==> src/rtl/inc_16.sv <==
// inc_16 -- registered incrementer, s = X+1 mod 2^WIDTH, one-cycle latency.
//
// Ports:
//   clk      in   rising-edge clock
//   rst_n    in   synchronous active-low reset (priority over en)
//   X        in   [WIDTH-1:0] operand, sampled on edges with en=1
//   en       in   sample enable
//   s        out  [WIDTH-1:0] registered X+1
//   cout     out  registered carry-out (X was all ones)
//   s_valid  out  1 for the cycle after an en=1 sample
//
// The adder is split into 4-bit groups. Each group reports "all ones"
// (propagate). A group sees carry-in only when every lower group is all
// ones, so the carry chain is a prefix AND of propagates.
`timescale 1ns/1ps

module inc_16_grp (
  input  logic [3:0] x,
  input  logic       cin,
  output logic [3:0] sum,
  output logic       prop
);
  always_comb begin
    prop = &x;
    sum  = x + {3'b000, cin};
  end
endmodule

module inc_16 #(
  parameter int WIDTH = 16
) (
  input  logic             clk,
  input  logic             rst_n,
  input  logic [WIDTH-1:0] X,
  input  logic             en,
  output logic [WIDTH-1:0] s,
  output logic             cout,
  output logic             s_valid
);
  localparam int NGRP = WIDTH / 4;

  logic [NGRP-1:0][3:0] grp_x, grp_sum;
  logic [NGRP-1:0]      grp_p, grp_ci;

  logic [WIDTH-1:0] s_d, s_q;
  logic             cout_d, cout_q;
  logic             s_valid_d, s_valid_q;

  assign grp_x = X;

  generate
    for (genvar g = 0; g < NGRP; g++) begin : g_grp
      inc_16_grp u_grp (
        .x   (grp_x[g]),
        .cin (grp_ci[g]),
        .sum (grp_sum[g]),
        .prop(grp_p[g])
      );
    end
  endgenerate

  // Carry-in of group k = AND of propagates of groups 0..k-1; group 0 always
  // gets the +1. Accumulator form avoids a self-referencing vector.
  always_comb begin
    logic acc;
    acc = 1'b1;
    for (int k = 0; k < NGRP; k++) begin
      grp_ci[k] = acc;
      acc       = acc & grp_p[k];
    end
  end

  // Next-state: only X feeds the result; s/cout hold when idle.
  always_comb begin
    s_d       = s_q;
    cout_d    = cout_q;
    s_valid_d = 1'b0;
    if (en) begin
      s_d       = grp_sum;
      cout_d    = &grp_p;
      s_valid_d = 1'b1;
    end
  end

  always_ff @(posedge clk) begin
    if (!rst_n) begin
      s_q       <= '0;
      cout_q    <= 1'b0;
      s_valid_q <= 1'b0;
    end else begin
      s_q       <= s_d;
      cout_q    <= cout_d;
      s_valid_q <= s_valid_d;
    end
  end

  assign s       = s_q;
  assign cout    = cout_q;
  assign s_valid = s_valid_q;
endmodule

==> config.mk <==
export PLATFORM = asap7
export DESIGN_NAME = inc_16
export DESIGN_NICKNAME = d
export VERILOG_FILES = /design/src/rtl/inc_16.sv
export SDC_FILE = /design/constraint.sdc
export NUM_CORES = 1
export LEC_CHECK = 0
export ABC_AREA = 1
export BUFFER_PORTS_ARGS = -buffer_cell BUFx2_ASAP7_75t_R
export CORE_AREA = 1 1 6.7 6.9
export CORNER = BC
export DETAILED_ROUTE_END_ITERATION = 12
export DIE_AREA = 0 0 7.7 7.9
export PLACE_DENSITY = 0.92
export SETUP_SLACK_MARGIN = 30.0
export SLEW_MARGIN = 15
export SYNTH_ARGS = -nofsm -noshare
export SYNTH_HDL_FRONTEND = slang
export SYNTH_HIERARCHICAL = 1
export SYNTH_MINIMUM_KEEP_SIZE = 0
export SYNTH_SLANG_ARGS = --single-unit
export TNS_END_PERCENT = 1
==> constraint.sdc <==
# times in ps, capacitances in fF
create_clock -name clk -period 310 [get_ports clk]
set_input_delay 15.5 -clock clk [delete_from_list [all_inputs] [get_ports clk]]
set_output_delay 15.5 -clock clk [all_outputs]
set_load 5 [all_outputs]
# After elaboration in Yosys (flattened, before gate mapping)
# Cells that the tools add are included.
# Widths: inputs -> output; s select.
[totals] ff_bits=18 wordCells=14 input_bits=19
[op_classes] add_sub_neg=4 reduce_logical=4 bitwise=2 n_mux=1
[ops] op="$reduce_and 16->1" n=1
[ops] op="$add 4x1->4" n=3
[ops] op="$reduce_and 4->1" n=3
[ops] op="$add 4x1->4 const B" n=1
[ops] op="$and 1x1->1" n=2
[ops] op="$mux 1" n=1

# Logic depth before layout (Yosys ltp)
# Gate-level depths: netlist of the first run.
[depth] word_depth=4 mapped_depth=7

# Hierarchy
# The synthesis of the first run kept the hierarchy.
[modules_own_cells] module="inc_16" cells_per_inst=98 seq_area_each_um2=5.249 n_inst=1 area_per_inst_um2=12.655
[modules_own_cells] module="inc_16_grp" cells_per_inst=10 seq_area_each_um2=0.000 n_inst=4 area_per_inst_um2=1.210

# Worst setup path before layout of the first run
# OpenSTA, ideal clock, no wires.
[synth_path] path_kind="input to register" startpoint="in X[2]" endpoint="reg s_q[15] (netlist: s[15])" stages=7 setup_ps=15.0 slack_ps=161.3 n_path_buf=0 t_arrival_ps=133.7 required_time_ps=295.0 path_cell_list="AND4x2 -> AND3x1 -> NAND2x2 -> NOR2x1 -> XOR2x2 -> INVx1 -> AOI21x1"
[synth_lines] item="start: declaration" line_no="34" source="input logic [WIDTH-1:0] X,"
[synth_lines] item="end signal: assignment" line_no="87" source="s_q <= '0;"
[synth_lines] item="end signal: assignment" line_no="91" source="s_q <= s_d;"
[synth_lines] item="end: declaration" line_no="45" source="logic [WIDTH-1:0] s_d, s_q;"

==> results of run 1 <==
cells by family (layout without fill, tap and decap cells):
kind of cell           count (synthesis)  in the layout  synth area share [%]
AO/OA/AOI/OAI                         34             34                  22.7
XOR/XNOR                              16             16                  14.7
buffers and inverters                 44             78                  17.9
flip-flops                            18             18                  30.0
other                                  1              2                 0.250
AND/OR/NAND/NOR                       25             25                  14.5
path summary, 6_finish.rpt:
kind	from	end	slack, ps	cells past startpoint
setup reg to reg	s[13]	s[13]	229	3
setup / recovery	X[0]	s[15]	174	8
hold / removal	X[3]	s[3]	11	4
hold reg to reg	s[10]	s[10]	46	3
cells in the final DEF (no fill, tap or decap):
cell type,synthesis,routed
AND2x2,3,3
AND3x1,1,1
AND4x2,4,4
AOI21x1,17,17
BUFx2,0,39
BUFx4f,0,1
DFFHQNx1,18,18
INVx1,29,29
INVx2,9,9
NAND2x1,5,5
NAND2x2,4,4
NOR2x1,8,8
OAI21x1,17,17
TIEHIx1,1,2
XOR2x2,16,16
power groups by stage:
stage / Clock [µW] / Combinational, µW / Sequential, µW
finish: 48.0 / 63.1 / 95.5
global route: 51.0 / 66.0 / 95.7
CTS: 48.6 / 63.6 / 95.5
detailed placement: 0 / 63.6 / 98.8
global placement: 0 / 62.6 / 98.7
floorplan: 0 / 51.7 / 98.6
layout make-up:
cell class                 count  area (µm²)  area share [%]
clock buffer                   4       0.335            1.65
timing repair buffer          36        2.62            12.9
multi-input combinational     75        9.07            44.5
inverter                      38        1.79            8.80
sequential                    18        5.25            25.8
tap                           42        1.22            6.01
tie                            2      0.0875           0.429
per-layer routing:
layer / wire length (µm) / GRT usage, % / vias up / share of wire (%)
M6: 0 / 0 / 0 / 0
M1: - / - / 479 / -
M4: 16 / 1.57 / 19 / 6.3
M2: 93 / 10.7 / 546 / 37
M7: 0 / 0 / - / 0
M5: 15 / 2.74 / 0 / 5.9
M3: 129 / 12.2 / 43 / 51
through the flow:
step	power [µW]	area (µm²)	utilization (%)	hold slack, ps
detailed placement	162	20.0	62.4	46.3
CTS	208	20.4	63.4	11.3
global placement	161	20.0	62.4	45.7
floorplan	150	17.5	-	28.3
finish	207	20.4	63.4	11.1
global route	213	20.4	63.4	11.8
sequential cells by signal (all words and copies together) (netlist names):
name / cells
s: 16
s_valid: 1
cout: 1
worst max-delay path, stage by stage:
cell,delay [ps]
BUFx2,15
AND4x2,34
AND3x1,29
NAND2x2,11
NOR2x1,10
XOR2x2,24
INVx1,6
AOI21x1,8
==> flow_summary.ini, run 1 <==
[outcome]
status = finished clean

[floorplan]
initial_core_util_pct = 54.4
die_h_um = 7.90
io_pins = 37
coreArea_um2 = 32.1
rows = 21
dieArea_um2 = 60.8
die_x_um = 7.70

[cts]
clock_sinks = 18
holdBufCountCts = 0
h-tree-depth = 1
cts_buffer_depth = 2
cts_root_buf = BUFx2
postCtsSetupBuffers = 0
cts_tree = done
cts_buffers = 3
cts_resized = 0
clk_latency_ps = 32
clk_pin_slew_ps = 24

[place]
routabilityCongestion = 0.468
place.port_buffers = 36
dp_hpwl_um = 224
dp_cells = 211
place_ws_ps = 143

[power]
p_int_uw = 139
p_leak_uw = 0.0114
p_switching_uw = 67.8
power_density_nw_per_um2 = 10100
p_comb_share_pct = 30.5
p_sw_share_pct = 32.8
seqPwrFrac_pct = 46.2
p_clk_share_pct = 23.2
ir_worst_vdd_uv = 6160

[critical_path]
crit_arrival_ps = 156
cp-start-kind = primary input
crit_path_end_kind = flip-flop
worstSetupPathType = primary input to flip-flop
cp_data_required_time_ps = 330
path_max_fanout = 4

[sta]
hold_viol = 0
slew-limit-headroom_pct = 53.1
max_freq_ghz = 7.37
setup_viol = 0
skew_ps = 0
min_period_ps = 136
tightestPinTransition_ps = 150
rsz0062_at_grt = false
slew_viol_final = 0
setup_ws_ps = 174
fin_setup_tns_ps = 0
period_share_pct = 43.8

[logic_synthesis]
synth_seq_area_share_pct = 30.0
synth_cell_types = 15
yosys_warnings = 36
synth-seq-cells = 18
synth_top_area_share_pct = 30.0
synth_top_cell_by_area = DFFHQNx1
async_flop_share_pct = 0
postSynthCellCount = 138
syn_area_um2 = 17.5
synth_area_leaders = DFFHQNx1, XOR2x2, AOI21x1
ys_top_cells_by_count = INVx1, DFFHQNx1, AOI21x1, OAI21x1, XOR2x2
yosysMostFrequentCell = INVx1
syn_area_per_cell_um2 = 0.127
ys.flop_type = DFFHQNx1

[layout]
nNetsFinal = 193
antenna_cells = 0
nFillCells = 168
syn_to_final_growth_pct = 16.5
drive_gt1_share_pct = 43.9
stdcell_count = 215

[drt]
wl_um = 254
drt-vias-per-instance = 5.06
first_pass_iters = 2
drc_errors = 0
postRouteAntennaNets = 0
vias = 1087
drt_iter0_markers = 37
wl_per_cell_um = 1.18

[grt]
grt_overflow = 0
grt_pass1_vias = 1146
grt_first_pass_wirelength_um = 445
track_usage_pct = 5.60
grt_max_degree = 36

[run]
cap_violations = 0

[min_path]
min_path_type = primary input to flip-flop
Power figures use the tool's default switching activity.
==> inputs of run 2 (changes only) <==
Settings changed: ABC_AREA 1 to 0, CORE_AREA 1 1 6.7 6.9 to 1 1 7 7.2, DIE_AREA 0 0 7.7 7.9 to 0 0 8 8.2, PLACE_DENSITY 0.92 to 0.84.
Clock period 310 ps to 120 ps, I/O delays scaled along.
==> flow_summary.ini, run 2 <==
[drt]
drt_iter0_markers = 0
wl_um = 298
postRouteAntennaNets = 0
wl_per_cell_um = 1.22
vias = 1243
first_pass_iters = 1
drt-vias-per-instance = 5.09
drc_errors = 0

[cts]
cts_buffers = 3
cts_tree = done
clock_sinks = 18
clk_latency_ps = 34
clk_pin_slew_ps = 24
cts_root_buf = BUFx2
h-tree-depth = 1
cts_buffer_depth = 2

[floorplan]
io_pins = 37
die_x_um = 8
coreArea_um2 = 35.3
rows = 22
initial_core_util_pct = 46.1
die_h_um = 8.20
dieArea_um2 = 65.6

[logic_synthesis]
yosys_warnings = 36
ys_top_cells_by_count = INVx1, DFFHQNx1, AND2x2, NOR2x1, OA21x2
postSynthCellCount = 129
synth_top_cell_by_area = DFFHQNx1
synth_seq_area_share_pct = 32.3
synth_top_area_share_pct = 32.3
syn_area_per_cell_um2 = 0.126
syn_area_um2 = 16.3
async_flop_share_pct = 0
synth-seq-cells = 18
ys.flop_type = DFFHQNx1
yosysMostFrequentCell = INVx1
synth_area_leaders = DFFHQNx1, OA21x2, AND2x2
synth_cell_types = 18

[sta]
min_period_ps = 114
period_share_pct = 94.9
hold_viol = 0
max_freq_ghz = 8.78
setup_ws_ps = 6.16
slew-limit-headroom_pct = 88.1
rsz0062_at_grt = true
slew_viol_final = 0
setup_viol = 0
skew_ps = 0
tightestPinTransition_ps = 38.2
fin_setup_tns_ps = 0

[layout]
seq_area_um2 = 5.25
multiInputGateArea_um2 = 9.39
antenna_cells = 0
stdcell_count = 244
layout_common_cells = BUFx3, BUFx2, INVx1, DFFHQNx1
nNetsFinal = 220
final_common_cell = BUFx3
nFillCells = 194
drive_gt1_share_pct = 64.5
syn_to_final_growth_pct = 42.8
largest_reg_flops = 16

[power]
ir_worst_vdd_uv = 8400
power_uw = 547
p_int_uw = 390
p_clk_share_pct = 23.3
p_sw_share_pct = 28.7
seqPwrFrac_pct = 44.9
p_comb_share_pct = 31.8
p_switching_uw = 157
p_leak_uw = 0.0163
power_density_nw_per_um2 = 23600

[critical_path]
cp_data_required_time_ps = 147
path_max_fanout = 4
worstSetupPathType = primary input to flip-flop
crit_arrival_ps = 141
cp-start-kind = primary input
crit_path_end_kind = flip-flop

[run]
cap_violations = 0

[grt]
grt_first_pass_wirelength_um = 484
grt_pass1_vias = 1254
grt_max_degree = 12
grt_overflow = 0
track_usage_pct = 5.85

[min_path]
min_path_type = primary input to flip-flop

[place]
place.port_buffers = 36
place_ws_ps = -36.4
dp_hpwl_um = 245
dp_cells = 225
routabilityCongestion = 0.469

[outcome]
status = finished clean
run 2: power groups by stage:
stage	logic [µW]	clock network, µW	registers (µW)
2_1_floorplan	104	0	255
3_3_place_gp	151	0	256
3_5_place_dp	154	0	256
4_1_cts	167	130	246
5_1_grt	180	137	247
6_report	174	128	246
run 2: worst max-delay path, cell delays in order:
cell    delay [ps]
BUFx6f           9
AND4x2          29
AND3x4          22
AND3x1          20
XOR2x2          25
AND2x2          14
OA21x2          15
run 2: per-layer routing:
layer | vias to the layer above | routed length, µm | GRT usage [%]
M1 | 532 | - | -
M5 | 0 | 29 | 4.82
M6 | 0 | 0 | 0
M7 | - | 0 | 0
M3 | 52 | 164 | 13.5
M4 | 29 | 14 | 1.23
M2 | 630 | 90 | 9.06
run 2: worst paths after layout:
kind	startpoint	end	slack, ps	cells after the start
max	X[2]	s[14]	6	7
min	en	s[11]	6	3
max reg2reg	s[11]	s[11]	35	3
min reg2reg	cout	cout	48	2
run 2: cell type report:
class,count,share of cell area (%)
timing repair buffer,70,25.6
inverter,19,3.58
clock buffer,4,1.44
tie,4,0.754
tap,44,5.53
sequential,18,22.6
multi-input combinational,85,40.5
run 2: per-stage QoR:
| step | utilization (%) | hold WS [ps] | instance area, µm² |
|---|---|---|---|
| finish | 65.8 | 5.80 | 23.2 |
| global route | 65.8 | 5.07 | 23.2 |
| CTS | 64.2 | 5.45 | 22.7 |
| detailed placement | 60.5 | 31.4 | 21.3 |
| global placement | 60.5 | 31.6 | 21.3 |
| floorplan | - | 23.8 | 16.5 |
run 2: logic make-up (layout without fill, tap and decap cells):
family,after synthesis,count (layout),share of synthesized area [%]
AOI/OAI and AO/OA,17,17,10.8
buffers and inverters,25,93,10.4
other,1,4,0.269
and+or+nand+nor,52,52,30.1
DFF,18,18,32.3
xor gates and xnor gates,16,16,16.1
run 2: what timing repair did:
action	4_1_cts	5_1_grt
setup buffers	6	6
setup endpoints to repair	30	29
pin swaps	4	0
gates cloned	0	0
hold buffers	3	0
hold endpoints to repair	9	0
resized for setup	12	2
==> inputs of run 3 (changes only) <==
Settings changed: BUFFER_PORTS_ARGS -buffer_cell BUFx2_ASAP7_75t_R to not set, CORE_AREA 1 1 7 7.2 to 1 1 6.6 6.8, DIE_AREA 0 0 8 8.2 to 0 0 7.6 7.8, DONT_BUFFER_PORTS set to 1, PLACE_DENSITY 0.84 to 0.82.
==> flow_summary.ini, run 3 (synthesis results as in run 2) <==
[outcome]
status = finished clean

[drt]
drt-vias-per-instance = 5.14
vias = 951
drc_errors = 0
postRouteAntennaNets = 0
wl_um = 243
drt_iter0_markers = 37
wl_per_cell_um = 1.31
first_pass_iters = 2

[floorplan]
die_h_um = 7.80
die_x_um = 7.60
dieArea_um2 = 59.3
rows = 21
io_pins = 37
coreArea_um2 = 31.5
initial_core_util_pct = 51.5

[power]
p_comb_share_pct = 22.1
p_sw_share_pct = 28.4
p_int_uw = 345
power_uw = 482
p_clk_share_pct = 26.1
seqPwrFrac_pct = 51.8
p_switching_uw = 137
p_leak_uw = 0.0122
power_density_nw_per_um2 = 26200
ir_worst_vdd_uv = 12700

[min_path]
min_path_type = primary input to flip-flop

[cts]
cts_buffer_depth = 2
clk_pin_slew_ps = 23
cts_tree = done
cts_buffers = 3
cts_root_buf = BUFx2
clock_sinks = 18
clk_latency_ps = 33
h-tree-depth = 1

[grt]
grt_overflow = 0
grt.m3_usage_pct = 12.0
m4_usage_pct = 1.93
grt_pass1_vias = 1071
grt_max_degree = 36
gr-max-usage-layer = M3
track_usage_pct = 5.35
use_m2_pct = 8.08
grt_first_pass_wirelength_um = 406

[place]
dp_hpwl_um = 195
place.port_buffers = 0
dp_cells = 172
routabilityCongestion = 0.513

[critical_path]
cp_cell_sequence = INVx1 > BUFx3
cp-start-kind = flip-flop
worstSetupPathType = flip-flop to primary output
cp_data_required_time_ps = 114
crit_arrival_ps = 98
crit_path_end_kind = primary output
worst-path-buf-inv = 2
crit_slowest_cell = DFFHQNx1
slowest_delay_ps = 38
critPathTopFamily = flip-flops
path_max_fanout = 2

[sta]
tightestPinTransition_ps = 106
min_period_ps = 104
slew_viol_final = 0
setup_viol = 0
skew_ps = 0
period_share_pct = 86.8
rsz0062_at_grt = true
slew-limit-headroom_pct = 66.9
max_freq_ghz = 9.60
hold_viol = 0
fin_setup_tns_ps = 0

[layout]
final_util_pct = 58.4
syn_to_final_growth_pct = 13.4
final_common_cell = DFFHQNx1
antenna_cells = 0
stdcell_count = 185
layout_common_cells = DFFHQNx1, AND2x2, NOR2x1, OA21x2, INVx2
nFillCells = 170
largest_reg_flops = 16
nNetsFinal = 163
drive_gt1_share_pct = 60.8

[run]
cap_violations = 0
[run 3: final cells by class]
cell class	instances	area, µm²	share of cell area (%)
multi-input combinational	85	9.39	50.9
sequential	18	5.25	28.5
tap	42	1.22	6.65
inverter	19	1.05	5.70
timing repair buffer	13	1.01	5.46
clock buffer	4	0.335	1.82
tie	4	0.175	0.949
[run 3: power by group through the flow]
stage | Sequential [µW] | Combinational [µW] | Clock (µW)
after detailed placement | 256 | 87.9 | 0
after global routing | 251 | 111 | 132
after global placement | 256 | 87.0 | 0
after CTS | 250 | 107 | 127
after floorplan | 255 | 104 | 0
final | 250 | 106 | 126
[run 3: path summary, 6_finish.rpt]
check | slack [ps] | cells past startpoint | start | to
max reg2reg | 41 | 2 | s[1] | s[1]
min | 2 | 2 | rst_n | s[13]
min reg2reg | 49 | 2 | cout | cout
max | 16 | 2 | cout | cout
[run 3: what timing repair did]
action | CTS | global route
setup endpoints to repair | 28 | 28
pin swaps | 0 | 0
hold buffers | 9 | 0
gates resized for setup | 15 | 0
setup buffers | 0 | 0
hold endpoints to repair | 18 | 0
[run 3: per-layer routing]
| metal | vias to the layer above | wire length, µm |
|---|---|---|
| M1 | 418 | - |
| M2 | 460 | 74 |
| M3 | 49 | 118 |
| M4 | 24 | 18 |
| M5 | 0 | 31 |
| M6 | 0 | 0 |
| M7 | - | 0 |
[run 3: metrics by stage]
stage | hold WS, ps | instance area, µm² | setup slack [ps]
floorplan | 23.8 | 16.5 | -28.2
detailed placement | 7.37 | 17.2 | -23.5
finish | 2.24 | 18.4 | 15.9
global placement | 7.50 | 17.2 | -22.1
global route | 1.74 | 18.4 | 12.7
CTS | 2.04 | 18.4 | 15.9
